`src/rtl/mem_arb_pkg.sv`:
```
// mem_arb_pkg: shared types and constants for the unified-RAM port arbiter.
//   state_t  - access sequencer states
//   REQ_IF / REQ_LS - requester identifiers used for grant ownership
package mem_arb_pkg;

  typedef enum logic [1:0] {
    IDLE,
    ISSUE,
    WAIT,
    RESP
  } state_t;

  localparam logic REQ_IF = 1'b0;
  localparam logic REQ_LS = 1'b1;

endpackage

```
`src/rtl/arb_rr2.sv`:
```
// arb_rr2: two-input round-robin pick (purely combinational).
//   req[1:0]  in  - request vector, bit 0 = IF, bit 1 = LS
//   last_gnt  in  - owner of the previous grant (register kept by the parent)
//   gnt_valid out - at least one request present
//   gnt_id    out - chosen requester; on a tie the one that did not win last
module arb_rr2
  import mem_arb_pkg::*;
(
  input  logic [1:0] req,
  input  logic       last_gnt,
  output logic       gnt_valid,
  output logic       gnt_id
);

  always_comb begin
    gnt_valid = |req;
    gnt_id    = REQ_IF;
    if (req == 2'b11) begin
      gnt_id = (last_gnt == REQ_IF) ? REQ_LS : REQ_IF;
    end else if (req[1]) begin
      gnt_id = REQ_LS;
    end
  end

endmodule

```
`src/rtl/mem_port_arbiter.sv`:
```
// mem_port_arbiter: shares a single-port fixed-latency RAM between the
// instruction-fetch (IF) and load/store (LS) requesters of the CPU.
//   clk, rst            - clock, asynchronous active-high reset
//   if_req/if_addr      - fetch request (always a read)
//   if_rdata/if_ack     - fetched word (held) and one-cycle completion pulse
//   ls_req/ls_we/ls_addr/ls_wdata - load/store request
//   ls_rdata/ls_ack     - load data (held; stores leave it alone) and pulse
//   mem_en/mem_we/mem_addr/mem_wdata/mem_rdata - RAM macro port
//   busy                - sequencer not idle
//   gnt_id              - owner of the current or last access (0 IF, 1 LS)
// Read data is captured RD_LAT edges after the edge that samples mem_en.
module mem_port_arbiter
  import mem_arb_pkg::*;
#(
  parameter int ADDR_W = 10,
  parameter int DATA_W = 32,
  parameter int RD_LAT = 2
) (
  input  logic              clk,
  input  logic              rst,
  input  logic              if_req,
  input  logic [ADDR_W-1:0] if_addr,
  output logic [DATA_W-1:0] if_rdata,
  output logic              if_ack,
  input  logic              ls_req,
  input  logic              ls_we,
  input  logic [ADDR_W-1:0] ls_addr,
  input  logic [DATA_W-1:0] ls_wdata,
  output logic [DATA_W-1:0] ls_rdata,
  output logic              ls_ack,
  output logic              mem_en,
  output logic              mem_we,
  output logic [ADDR_W-1:0] mem_addr,
  output logic [DATA_W-1:0] mem_wdata,
  input  logic [DATA_W-1:0] mem_rdata,
  output logic              busy,
  output logic              gnt_id
);

  localparam int CNT_W = (RD_LAT > 1) ? $clog2(RD_LAT) : 1;

  generate
    if (RD_LAT < 1) begin : g_bad_rd_lat
      $fatal(1, "mem_port_arbiter: RD_LAT must be >= 1");
    end
  endgenerate

  state_t             state;
  logic               last_gnt;
  logic [CNT_W-1:0]   cnt;
  logic               gnt_valid;
  logic               gnt_pick;

  arb_rr2 u_arb (
    .req       ({ls_req, if_req}),
    .last_gnt  (last_gnt),
    .gnt_valid (gnt_valid),
    .gnt_id    (gnt_pick)
  );

  always_ff @(posedge clk or posedge rst) begin
    if (rst) begin
      state     <= IDLE;
      last_gnt  <= REQ_IF;
      cnt       <= '0;
      if_rdata  <= '0;
      ls_rdata  <= '0;
      if_ack    <= 1'b0;
      ls_ack    <= 1'b0;
      mem_en    <= 1'b0;
      mem_we    <= 1'b0;
      mem_addr  <= '0;
      mem_wdata <= '0;
      busy      <= 1'b0;
      gnt_id    <= REQ_IF;
    end else begin
      // Acks are asserted only on the transition into RESP.
      if_ack <= 1'b0;
      ls_ack <= 1'b0;
      case (state)
        IDLE: begin
          if (gnt_valid) begin
            state    <= ISSUE;
            busy     <= 1'b1;
            mem_en   <= 1'b1;
            gnt_id   <= gnt_pick;
            last_gnt <= gnt_pick;
            if (gnt_pick == REQ_LS) begin
              mem_addr  <= ls_addr;
              mem_we    <= ls_we;
              mem_wdata <= ls_wdata;
            end else begin
              mem_addr <= if_addr;
              mem_we   <= 1'b0;
            end
          end
        end
        ISSUE: begin
          mem_en <= 1'b0;
          mem_we <= 1'b0;
          if (mem_we) begin
            // Only LS can write, so a write always completes to LS.
            state  <= RESP;
            ls_ack <= 1'b1;
          end else begin
            state <= WAIT;
            cnt   <= CNT_W'(RD_LAT - 1);
          end
        end
        WAIT: begin
          if (cnt == '0) begin
            state <= RESP;
            if (gnt_id == REQ_LS) begin
              ls_rdata <= mem_rdata;
              ls_ack   <= 1'b1;
            end else begin
              if_rdata <= mem_rdata;
              if_ack   <= 1'b1;
            end
          end else begin
            cnt <= cnt - 1'b1;
          end
        end
        RESP: begin
          state <= IDLE;
          busy  <= 1'b0;
        end
        default: begin
          state <= IDLE;
          busy  <= 1'b0;
        end
      endcase
    end
  end

endmodule

```
`config.mk`:
```
export PLATFORM = ihp-sg13g2
export DESIGN_NAME = mem_port_arbiter
export DESIGN_NICKNAME = d
export VERILOG_FILES = /design/src/rtl/mem_arb_pkg.sv /design/src/rtl/arb_rr2.sv /design/src/rtl/mem_port_arbiter.sv
export SDC_FILE = /design/constraint.sdc
export NUM_CORES = 1
export LEC_CHECK = 0
export CORE_MARGIN = 20
export CORE_UTILIZATION = 55
export DETAILED_ROUTE_END_ITERATION = 8
export DONT_BUFFER_PORTS = 1
export PLACE_DENSITY_LB_ADDON = 0.15
export SYNTH_ARGS = -nofsm -noshare
export SYNTH_HDL_FRONTEND = slang
export SYNTH_SLANG_ARGS = --single-unit
```
`constraint.sdc`:
```
create_clock -name clk -period 2.45 [get_ports clk]
set_input_delay 0.3675 -clock clk [delete_from_list [all_inputs] [get_ports clk]]
set_output_delay 0.3675 -clock clk [all_outputs]
set_load 0.01 [all_outputs]
```
==> results by group, run 1 <==
Run status
  • Status: complete, but fails checks
  • Failing checks: max-fanout violations

Setup path
  • Critical Path Source: state[1]$_DFFE_PP0P_
  • Worst setup SP type: flip-flop
  • CP Cell Sequence: buf_1 > nor2_1 > nand3_1 > buf_1 > mux2_1
  • R2R depth: 5
  • Worst endpoint required time: approximately 2.8 ns
  • Levels on crit path: 5
  • Crit Path Class: flip-flop to flip-flop
  • Crit path max fanout: 8
  • WP data arrival: between 1.5 and 2 ns
  • Worst R2R Start: state[1]$_DFFE_PP0P_
  • Delay-heaviest family, CP: simple AND/OR/NAND/NOR gates
  • CP max stage cell: nand3_1
  • Kind of end point of the critical path: flip-flop
  • Crit path buffers/inverters: 2
  • Worst path most repeated cell: buf_1
  • CP max stage delay: roughly 0.42 ns

CTS
  • Hold buffer count at CTS: 0
  • Clk buf depth: 3
  • CTS buffer count: 49
  • CTS tree: done
  • Clk slew on worst S/H paths: around 0.030 ns
  • Sink Count: roughly 120
  • Post-CTS setup buffer count: 0
  • Root Buffer: buf_4
  • Clock latency on the worst-skew pair: 0.43 ns
  • CTS-repair resized insts: 0
  • H-tree lvl count: 5

Power and ir drop
  • Psw: 1660 uW
  • Internal: ~5500 uW
  • Sequential power share: approximately 63%
  • Clock Power Share: between 20% and 30%
  • Leakage power total: about 0.42 uW
  • Sw frac: 23.0%
  • Combinational Power Share: 15.4%
  • Max rail drop VDD: ~8.7 mV
  • Power per cell area: 761 nW/um^2

GRT
  • First-pass GRT wire length: ~24000 um
  • GRT Residual Overflow: 0
  • All-Layer GR Usage: just over 8%
  • Vias in the first global route: ~2900
  • Largest net degree at the start of global routing: 17
  • Initial antenna violation count: 0

STA
  • Fin. max-slew vios: 0
  • TNS Setup: 0 ns
  • Min Hold Slack: 0.0551 ns
  • Worst-Margin Slew: around 0.4 ns
  • Max-fanout violation count: 1
  • Slew margin rel.: between 80% and 90%
  • Setup Skew: 0.00792 ns
  • Finish-stage setup viols: 0
  • Fin crit period: about 1.6 ns
  • Final worst-path cycle share: about 66%
  • RSZ-0062 raised after global routing: no
  • Fmax: between 600 and 700 MHz
  • Final Hold Viols: 0

Finish
  • Util after Layout: about 63%
  • Share of cells above drive strength 1: roughly 14%
  • P&R area growth vs syn: 11.4%
  • Filler cell count: around 680
  • Layout Nets: 479
  • N_diodes: 0

Logic synthesis
  • Register area share after synthesis: around 66%
  • Yosys reg bits: about 120
  • Synth warn: 1
  • Syn_nets: 407
  • Mean Syn Cell Area: ~27 um^2
  • Yosys cell types: 23
  • Synthesized area: roughly 8500 um^2
  • Cells after Synth: between 300 and 400

Placed design
  • Placer congestion estimate: 0.578
  • Buffers added on ports: 0
  • Dpl hpwl: 12900 um

Detailed routing
  • DRT iter0 DRCs: roughly 110
  • Vias per inst: 6.71
  • Routed Antenna Nets: 0
  • Detailed-route DRC error count: 0
  • Detailed-router iteration count before antenna repair: 4
  • WL final: around 16000 um
  • Wire per inst: approximately 41 um
  • Vias: 2690

Floorplanning
  • Die Wd: roughly 160 um
  • Die area: between 20000 and 30000 um^2
  • Initial core utilization: a little under three fifths
  • Die Y: 164 um
  • Row count: 32
  • CORE AREA: roughly 15000 um^2
  • Tapcell count: 0
  • IO Count: roughly 200

Min path
  • Hold path start: if_addr[4]
  • Hold Crit Class: input port to flip-flop
  • Hold Crit Depth: 2

Run
  • Max-cap violation count: 0
## layer usage
layer | vias to the layer above | global-route usage, % | routed length, um
Metal1 | 1382 | - | -
Metal2 | 1290 | 19.6 | 8330
Metal3 | 18 | 14.0 | 8040
Metal4 | 0 | 0 | 68
Metal5 | - | 0 | 0
## cell type report
cell class                 instances  area, um^2  share of cell area [%]
clock buffer                      49         856                    9.06
clock inverter                    13        70.8                   0.749
inverter                           7        52.6                   0.557
multi-input combinational        174        2520                    26.7
sequential                       115        5630                    59.6
timing repair buffer              43         314                    3.32
## synth_stat cells, drive strengths merged
master | n | area (um^2)
nor2b | 2 | 18.1
dfrbpq | 115 | 5630
a221oi | 10 | 145
nor2 | 3 | 21.8
xor2 | 1 | 14.5
nand3 | 1 | 9.07
or2 | 2 | 20.0
nor4 | 1 | 21.8
buf | 22 | 278
a21oi | 23 | 209
nand3b | 1 | 12.7
nand2 | 4 | 29.0
inv | 7 | 50.8
and2 | 12 | 109
o21ai | 17 | 154
nor3 | 1 | 9.07
mux2 | 96 | 1750
## sequential cells by signal (all words and copies together) (netlist names)
signal / cells
busy: 1
cnt: 1
if_ack: 1
if_rdata: 32
last_gnt: 1
ls_ack: 1
ls_rdata: 32
mem_addr: 10
mem_en: 1
mem_wdata: 32
mem_we: 1
state: 2
## per-stage QoR
stage	cell area, um^2	instances	power (uW)	setup slack [ns]
after floorplan	8480	318	5360	0.867
after global placement	8520	339	5670	0.882
after detailed placement	8520	339	5700	0.827
after CTS	9450	401	7260	0.828
after global routing	9450	401	7520	0.648
final	9450	401	7190	0.839
## cells in the final DEF (no fill, tap or decap), drive strengths merged, types with 3 or more instances in the layout
master	Yosys	layout
dfrbpq	115	115
mux2	96	96
buf	22	92
a21oi	23	23
inv	7	20
o21ai	17	17
and2	12	12
a221oi	10	10
nand2	4	4
nor2	3	3
## logic make-up (layout without fill, tap and decap cells)
group,Yosys count,after routing,synth area share (%)
DFF,115,115,66.4
muxes,96,96,20.6
and+or+nand+nor,27,27,2.95
AOI/OAI and AO/OA,50,50,5.99
buffers and inverters,29,112,3.87
xor gates and xnor gates,1,1,0.171
## power groups by stage
stage	logic, uW	clock network [uW]	registers (uW)
global placement	1080	0	4590
finish	1110	1550	4530
global route	1220	1670	4630
floorplan	1050	0	4310
detailed placement	1110	0	4590
CTS	1120	1570	4570
## path summary, 6_finish.rpt
kind	end	slack, ns
max	mem_wdata[26]$_DFFE_PP0P_	0.84
min	mem_addr[4]$_DFFE_PP0P_	0.06
max reg2reg	mem_wdata[26]$_DFFE_PP0P_	0.84
min reg2reg	mem_addr[5]$_DFFE_PP0P_	0.33
max in group asynchronous	ls_rdata[6]$_DFFE_PP0P_	1.63
min in group asynchronous	mem_wdata[30]$_DFFE_PP0P_	0.14
(Power assumes the default switching activity.)
==> run 2, diff against run 1 <==
clock period = 1.65 ns   (was 2.45 ns; I/O delays follow)
==> run 2 against run 1 <==
Compared with the run above:
- the run still ends with max-fanout violations unresolved
- sequential power rose by 49%
- core utilization rose by 8.7 points
- global-route usage rose by 1.1 points
- highest routed layer unchanged
- largest cell class unchanged
==> results by group, run 2 (synthesis results as in run 1) <==
GRT
  • Metal3 Use GR: 14.4% (was 14.0%)
  • GRT Residual Overflow: 0 (unchanged)
  • GR peak layer: Metal2 (unchanged)
  • First-pass GRT wire length: 27100 um (was 23700 um)
  • Metal2 Use GR: 23.9% (was 19.6%)
  • Largest net degree at the start of global routing: 17 (unchanged)
  • Initial antenna violation count: 0 (unchanged)
  • All-Layer GR Usage: 9.35% (was 8.24%)
  • Vias in the first global route: 3267 (was 2904)
  • Global-route Metal4 utilization: 0.188% (was 0%)

Power and ir drop
  • Power per cell area: 1010 nW/um^2 (was 761 nW/um^2)
  • Sw frac: 23.4% (was 23.0%)
  • Psw: 2550 uW (was 1660 uW)
  • Internal: 8330 uW (was 5540 uW)
  • Max rail drop VDD: 21.0 mV (was 8.70 mV)
  • Combinational Power Share: 16.8% (was 15.4%)
  • Leakage power total: 0.371 uW (was 0.419 uW)
  • Clock Power Share: 21.2% (was 21.6%)
  • Sequential power share: 62.1% (was 63.0%)

Detailed routing
  • WL final: 18700 um (was 16400 um)
  • Vias per inst: 6.29 (was 6.71)
  • Detailed-router iteration count before antenna repair: 4 (unchanged)
  • Wire per inst: 38.8 um (was 41.0 um)
  • Routed Antenna Nets: 0 (unchanged)
  • Vias: 3031 (was 2690)
  • Detailed-route DRC error count: 0 (unchanged)
  • DRT iter0 DRCs: 143 (was 111)

Min path
  • Hold Crit Class: input port to flip-flop (unchanged)
  • Hold path start: ls_req (was if_addr[4])
  • Hold Crit Depth: 3 (was 2)

Floorplanning
  • Die Wd: 164 um (unchanged)
  • CORE AREA: 15000 um^2 (unchanged)
  • IO Count: 201 (unchanged)
  • Initial core utilization: 56.6% (unchanged)
  • Die area: 27000 um^2 (unchanged)
  • Tapcell count: 0 (unchanged)
  • Row count: 32 (unchanged)
  • Die Y: 164 um (unchanged)

Setup path
  • WP data arrival: 1.61 ns (was 1.92 ns)
  • Worst endpoint required time: 1.94 ns (was 2.75 ns)
  • Crit Path Class: flip-flop to flip-flop (unchanged)
  • Worst setup SP type: flip-flop (unchanged)
  • Worst R2R Start: state[1]$_DFFE_PP0P_ (unchanged)
  • Kind of end point of the critical path: flip-flop (unchanged)
  • Critical Path Source: state[1]$_DFFE_PP0P_ (unchanged)
  • Setup crit end: mem_wdata[7]$_DFFE_PP0P_ (was mem_wdata[26]$_DFFE_PP0P_)
  • Crit path max fanout: 8 (unchanged)
  • FF-to-FF End: mem_wdata[7]$_DFFE_PP0P_ (was mem_wdata[26]$_DFFE_PP0P_)
  • R2R depth: 5 (unchanged)
  • FF-to-FF setup slack: 0.33 ns (was 0.84 ns)

STA
  • Max-fanout violation count: 1 (unchanged)
  • RSZ-0062 raised after global routing: no (unchanged)
  • Slew margin rel.: 85.1% (was 84.0%)
  • Setup Skew: 0.00832 ns (was 0.00792 ns)
  • Final Hold Viols: 0 (unchanged)
  • TNS Setup: 0 ns (unchanged)
  • Finish-stage setup viols: 0 (unchanged)
  • Fin crit period: 1.32 ns (was 1.61 ns)
  • Worst-Margin Slew: 0.373 ns (was 0.402 ns)
  • Final worst-path cycle share: 79.9% (was 65.8%)
  • Fmax: 759 MHz (was 621 MHz)
  • Fin. max-slew vios: 0 (unchanged)
  • PnR worst setup slack: 0.332 ns (was 0.839 ns)

Finish
  • Share of cells above drive strength 1: 13.7% (was 14.2%)
  • Layout Nets: 560 (was 479)
  • Regs by FF count: if_rdata: 32 flops, ls_rdata: 32 flops, mem_wdata: 32 flops (unchanged)
  • Area of the multi-input gates: 2520 um^2 (unchanged)
  • P&R area growth vs syn: 26.8% (was 11.4%)
  • Post-route cell area: 10800 um^2 (was 9450 um^2)
  • Commonest non-fill, non-tap cell in the layout: dfrbpq_1 (unchanged)
  • Filler cell count: 564 (was 677)
  • Commonest non-fill, non-tap cells in the layout: dfrbpq_1 (115), mux2_1 (93), dlygate4sd3_1 (76) (was dfrbpq_1 (115), mux2_1 (93), buf_1 (42))
  • N_diodes: 0 (unchanged)
  • FF+latch area: 5630 um^2 (unchanged)

Placed design
  • Buffers added on ports: 0 (unchanged)
  • Dpl hpwl: 13000 um (was 12900 um)
  • Placed cell area: 8580 um^2 (was 8520 um^2)
  • Worst slack at placement: 0.339 ns (was 0.827 ns)
  • Placer congestion estimate: 0.580 (was 0.578)

CTS
  • H-tree lvl count: 5 (unchanged)
  • CTS-repair resized insts: 0 (unchanged)
  • Root Buffer: buf_4 (unchanged)
  • Hold buffer count at CTS: 76 (was 0)
  • Clk buf depth: 3 (unchanged)
  • CTS buffer count: 49 (unchanged)
  • Sink Count: 115 (unchanged)
  • Clk slew on worst S/H paths: 0.03 ns (about the same)
  • Post-CTS setup buffer count: 0 (unchanged)
  • CTS tree: done (unchanged)
  • Clock latency on the worst-skew pair: 0.42 ns (was 0.43 ns)

Run status
  • Failing checks: max-fanout violations (unchanged)
  • Status: complete, but fails checks (unchanged)

Run
  • Max-cap violation count: 0 (unchanged)
==> run 2: metal layers <==
| metal | routed length, um | vias up |
|---|---|---|
| Metal4 | 206 | 0 |
| Metal5 | 0 | - |
| Metal2 | 10200 | 1442 |
| Metal3 | 8320 | 41 |
| Metal1 | - | 1548 |
==> run 2: stage by stage <==
step                      utilization, %  std cells  power (uW)  hold slack, ns
after floorplan                        -        318        7960           0.287
after global placement              57.3        344        8440           0.314
after detailed placement            57.3        344        8490           0.317
after CTS                           71.8        482       10900          0.0154
after global routing                71.8        482       11400          0.0275
final                               71.8        482       10900          0.0316
==> run 2: worst min-delay path by stage <==
stage | endpoint | slack (ns)
after detailed placement | mem_addr[7]$_DFFE_PP0P_ | 0.32
after global routing | mem_we$_DFFE_PP0P_ | 0.03
final | mem_we$_DFFE_PP0P_ | 0.03
after floorplan | mem_addr[0]$_DFFE_PP0P_ | 0.29
after CTS | mem_we$_DFFE_PP0P_ | 0.02
after global placement | mem_addr[7]$_DFFE_PP0P_ | 0.31
==> run 2: final cells by class <==
class | instances | share of cell area, %
multi-input combinational | 174 | 23.4
clock inverter | 13 | 0.658
clock buffer | 49 | 7.96
inverter | 7 | 0.489
timing repair buffer | 124 | 15.1
sequential | 115 | 52.4
==> run 2: power by group through the flow <==
stage	clock (uW)	sequential (uW)	combinational, uW
finish	2300	6750	1830
global placement	0	6820	1630
detailed placement	0	6810	1690
floorplan	0	6400	1560
CTS	2320	6790	1810
global route	2480	6900	1990
==> run 2: worst max-delay path, cell delays in order (launching register included) <==
cell      delay, ns
dfrbpq_1       0.23
nor2_1         0.22
nand3_1        0.16
buf_2          0.16
buf_1          0.23
mux2_1         0.19
==> run 3, diff against run 2 <==
ABC_AREA = 1   (was default)
clock period = 1.1 ns   (was 1.65 ns; I/O delays follow)
==> run 3 against run 2 <==
Compared with the run above:
- the run still ends with max-fanout violations unresolved
- sequential cell count unchanged
- largest power group unchanged
- count of clock-buffer cells in the layout unchanged
- sequential power rose by 47%
- register-to-register slack worse by 0.24 ns
- combinational power is 32% higher
==> results by group, run 3 <==
Run status
  • Status: complete, but fails checks (unchanged)
  • Failing checks: max-fanout violations (unchanged)

CTS
  • CTS tree: done (unchanged)
  • Clk buf depth: 3 (unchanged)
  • Sink Count: 115 (unchanged)
  • H-tree lvl count: 5 (unchanged)
  • Clk slew on worst S/H paths: 0.04 ns (was 0.03 ns)
  • Root Buffer: buf_4 (unchanged)
  • CTS buffer count: 49 (unchanged)
  • Clock latency on the worst-skew pair: 0.42 ns (about the same)

Setup path
  • CP Cell Sequence: nor2_2 > nand3_1 > buf_4 > buf_2 > buf_2 > o21ai_1 (was nor2_1 > nand3_1 > buf_2 > buf_1 > mux2_1)
  • FF-to-FF setup slack: 0.09 ns (was 0.33 ns)
  • Kind of end point of the critical path: flip-flop (unchanged)
  • Crit Path Class: flip-flop to flip-flop (unchanged)
  • Worst path most repeated cell: buf_2
  • R2R depth: 6 (was 5)
  • WP data arrival: 1.29 ns (was 1.61 ns)
  • FF-to-FF End: mem_wdata[13]$_DFFE_PP0P_ (was mem_wdata[7]$_DFFE_PP0P_)
  • Crit path max fanout: 8 (unchanged)
  • CP max stage delay: 0.23 ns (about the same)
  • Worst endpoint required time: 1.39 ns (was 1.94 ns)
  • CP max stage cell: dfrbpq_1 (unchanged)
  • Worst setup SP type: flip-flop (unchanged)
  • Worst R2R Start: state[0]$_DFFE_PP0P_ (was state[1]$_DFFE_PP0P_)

Placed design
  • Placed cell area: 8920 um^2 (was 8580 um^2)
  • Placer congestion estimate: 0.588 (was 0.580)
  • Buffers added on ports: 0 (unchanged)
  • Dpl hpwl: 14300 um (was 13000 um)
  • Worst slack at placement: 0.0632 ns (was 0.339 ns)
  • DP Cell Count: 540 (was 344)

Finish
  • Layout Nets: 770 (was 560)
  • Cell Count, Final, Fillers Out: 692 (was 482)
  • Share of cells above drive strength 1: 11.3% (was 13.7%)
  • FF+latch area: 5640 um^2 (was 5630 um^2)
  • P&R area growth vs syn: 27.6% (was 26.8%)
  • Regs by FF count: if_rdata: 32 flops, ls_rdata: 32 flops, mem_wdata: 32 flops (unchanged)
  • Area of the multi-input gates: 2200 um^2 (was 2520 um^2)
  • Commonest non-fill, non-tap cell in the layout: nand2_1 (was dfrbpq_1)
  • Commonest non-fill, non-tap cells in the layout: nand2_1 (136), dfrbpq_1 (114), inv_1 (104) (was dfrbpq_1 (115), mux2_1 (93), dlygate4sd3_1 (76))
  • Post-route cell area: 11300 um^2 (was 10800 um^2)
  • Filler cell count: 597 (was 564)
  • N_diodes: 0 (unchanged)

STA
  • Final Hold Viols: 0 (unchanged)
  • Finish-stage setup viols: 0 (unchanged)
  • Fmax: 991 MHz (was 759 MHz)
  • Final worst-path cycle share: 91.7% (was 79.9%)
  • RSZ-0062 raised after global routing: no (unchanged)
  • Fin crit period: 1.01 ns (was 1.32 ns)
  • Min Hold Slack: 0.0197 ns (was 0.0316 ns)
  • Worst-Margin Slew: 0.237 ns (was 0.373 ns)
  • Slew margin rel.: 90.6% (was 85.1%)
  • Max-fanout violation count: 1 (unchanged)
  • Setup Skew: 0.00983 ns (was 0.00832 ns)
  • PnR worst setup slack: 0.0911 ns (was 0.332 ns)
  • TNS Setup: 0 ns (unchanged)
  • Fin. max-slew vios: 0 (unchanged)

Min path
  • Hold Crit Depth: 3 (unchanged)
  • Hold Crit Class: input port to flip-flop (unchanged)
  • Hold path start: ls_req (unchanged)
  • Hold Path Sink: last_gnt$_DFFE_PP0P_ (was mem_we$_DFFE_PP0P_)

Power and ir drop
  • Max rail drop VDD: 33.1 mV (was 21.0 mV)
  • Leakage power total: 0.356 uW (was 0.371 uW)
  • Power per cell area: 1400 nW/um^2 (was 1010 nW/um^2)

GRT
  • GRT Residual Overflow: 0 (unchanged)
  • Initial antenna violation count: 0 (unchanged)
  • All-Layer GR Usage: 9.89% (was 9.35%)
  • Largest net degree at the start of global routing: 17 (unchanged)
  • Vias in the first global route: 4186 (was 3267)
  • First-pass GRT wire length: 30800 um (was 27100 um)

Detailed routing
  • Vias: 4074 (was 3031)
  • Wire per inst: 29.8 um (was 38.8 um)
  • Detailed-router iteration count before antenna repair: 4 (unchanged)
  • WL final: 20600 um (was 18700 um)
  • Wire length on Metal2: 11100 um (was 10200 um)
  • DRT iter0 DRCs: 171 (was 143)
  • Detailed-route DRC error count: 0 (unchanged)
  • Routed Antenna Nets: 0 (unchanged)
  • Vias per inst: 5.89 (was 6.29)
  • WL Metal3: 8950 um (was 8320 um)
  • Metal4 routed WL: 515 um (was 206 um)

Logic synthesis
  • Area contributors post-synth: dfrbpq_1 (64%), nand2_1 (11%), o21ai_1 (10%) (was dfrbpq_1 (66%), mux2_1 (20%), a21oi_1 (2.5%))
  • Mean Syn Cell Area: 17.7 um^2 (was 26.7 um^2)
  • Yosys cell types: 19 (was 23)
  • Register area share after synthesis: 63.6% (was 66.4%)
  • Most used DFF post-synth: dfrbpq_1 (unchanged)
  • Synth top area share: 63.6% (was 66.4%)
  • Synth warn: 1 (unchanged)
  • Yosys reg bits: 115 (unchanged)
  • Most common cell in the synthesized netlist: nand2_1 (was dfrbpq_1)
  • Leading area contributor after synthesis: dfrbpq_1 (unchanged)
  • Synthesized area: 8860 um^2 (was 8480 um^2)
  • List of most frequent post-synthesis cells: nand2_1 (136), dfrbpq_1 (115), o21ai_1 (99) (was dfrbpq_1 (115), mux2_1 (93), a21oi_1 (23))
  • Cells after Synth: 502 (was 318)
  • Syn_nets: 591 (was 407)

Floorplanning
  • IO Count: 201 (unchanged)
  • Die Wd: 167 um (was 164 um)
  • CORE AREA: 15300 um^2 (was 15000 um^2)
  • Tapcell count: 0 (unchanged)
  • Row count: 32 (unchanged)
  • Die area: 27900 um^2 (was 27000 um^2)
  • Die Y: 167 um (was 164 um)
  • Initial core utilization: 57.8% (was 56.6%)

Run
  • Max-cap violation count: 0 (unchanged)
run 3: cell count changes after synthesis, moves of 12 or more:
| cell | change |
|---|---|
| a21oi_1 | -22 |
| nand2_1 | +132 |
| nand3_1 | +21 |
| o21ai_1 | +82 |
| and2_1 | -12 |
| mux2_1 | -93 |
| inv_1 | +86 |
run 3: per-layer routing:
metal | share of wire (%) | GRT usage (%)
Metal2 | 54 | 25.6
Metal3 | 43 | 15.1
Metal4 | 2.5 | 0.0481
Metal5 | 0.015 | 0
run 3: worst max-delay path by stage:
stage,slack (ns),end,start
floorplan,0.23,busy$_DFFE_PP0P_,rst
global placement,0.13,if_rdata[4]$_DFFE_PP0P_,state[1]$_DFFE_PP0P_
detailed placement,0.06,if_rdata[8]$_DFFE_PP0P_,state[1]$_DFFE_PP0P_
CTS,0.05,if_rdata[22]$_DFFE_PP0P_,state[1]$_DFFE_PP0P_
global route,0.0009,if_rdata[22]$_DFFE_PP0P_,state[1]$_DFFE_PP0P_
finish,0.09,mem_wdata[13]$_DFFE_PP0P_,state[0]$_DFFE_PP0P_
run 3: metrics by stage:
stage,power [uW],util [%]
3_3_place_gp,12000,58.2
5_1_grt,16600,73.8
3_5_place_dp,12200,58.2
4_1_cts,15800,73.7
2_1_floorplan,11300,-
6_report,15800,73.8
run 3: cell families (layout without fill, tap and decap cells):
group | Yosys count | count (layout) | share of synthesized area (%)
buffers and inverters | 119 | 309 | 11.6
AO/OA/AOI/OAI | 102 | 102 | 10.5
AND/OR/NAND/NOR | 166 | 166 | 14.4
flip-flops | 115 | 115 | 63.6
run 3: area by class of cell:
type	instances	area share (%)
multi-input combinational	268	19.5
timing repair buffer	154	17.9
inverter	93	4.54
clock buffer	49	7.57
clock inverter	13	0.626
sequential	115	49.8
run 3: repair_timing:
action,4_1_cts,5_1_grt
gates resized for setup,0,3
endpoints found under the hold margin,114,0
endpoints found under the setup margin,0,15
setup buffers,0,0
hold buffers,89,0
run 3: worst max-delay path: cells and delay by family, from the launching register on:
| family | cells | cell delay, ns |
|---|---|---|
| compound gates | 1 | 0.10 |
| buf+inv | 3 | 0.34 |
| flops | 1 | 0.23 |
| simple gates | 2 | 0.20 |
run 3: power by group:
| group | switching [uW] | internal [uW] |
|---|---|---|
| registers | 1470 | 8450 |
| clock network | 1280 | 2190 |
| logic | 1360 | 1060 |
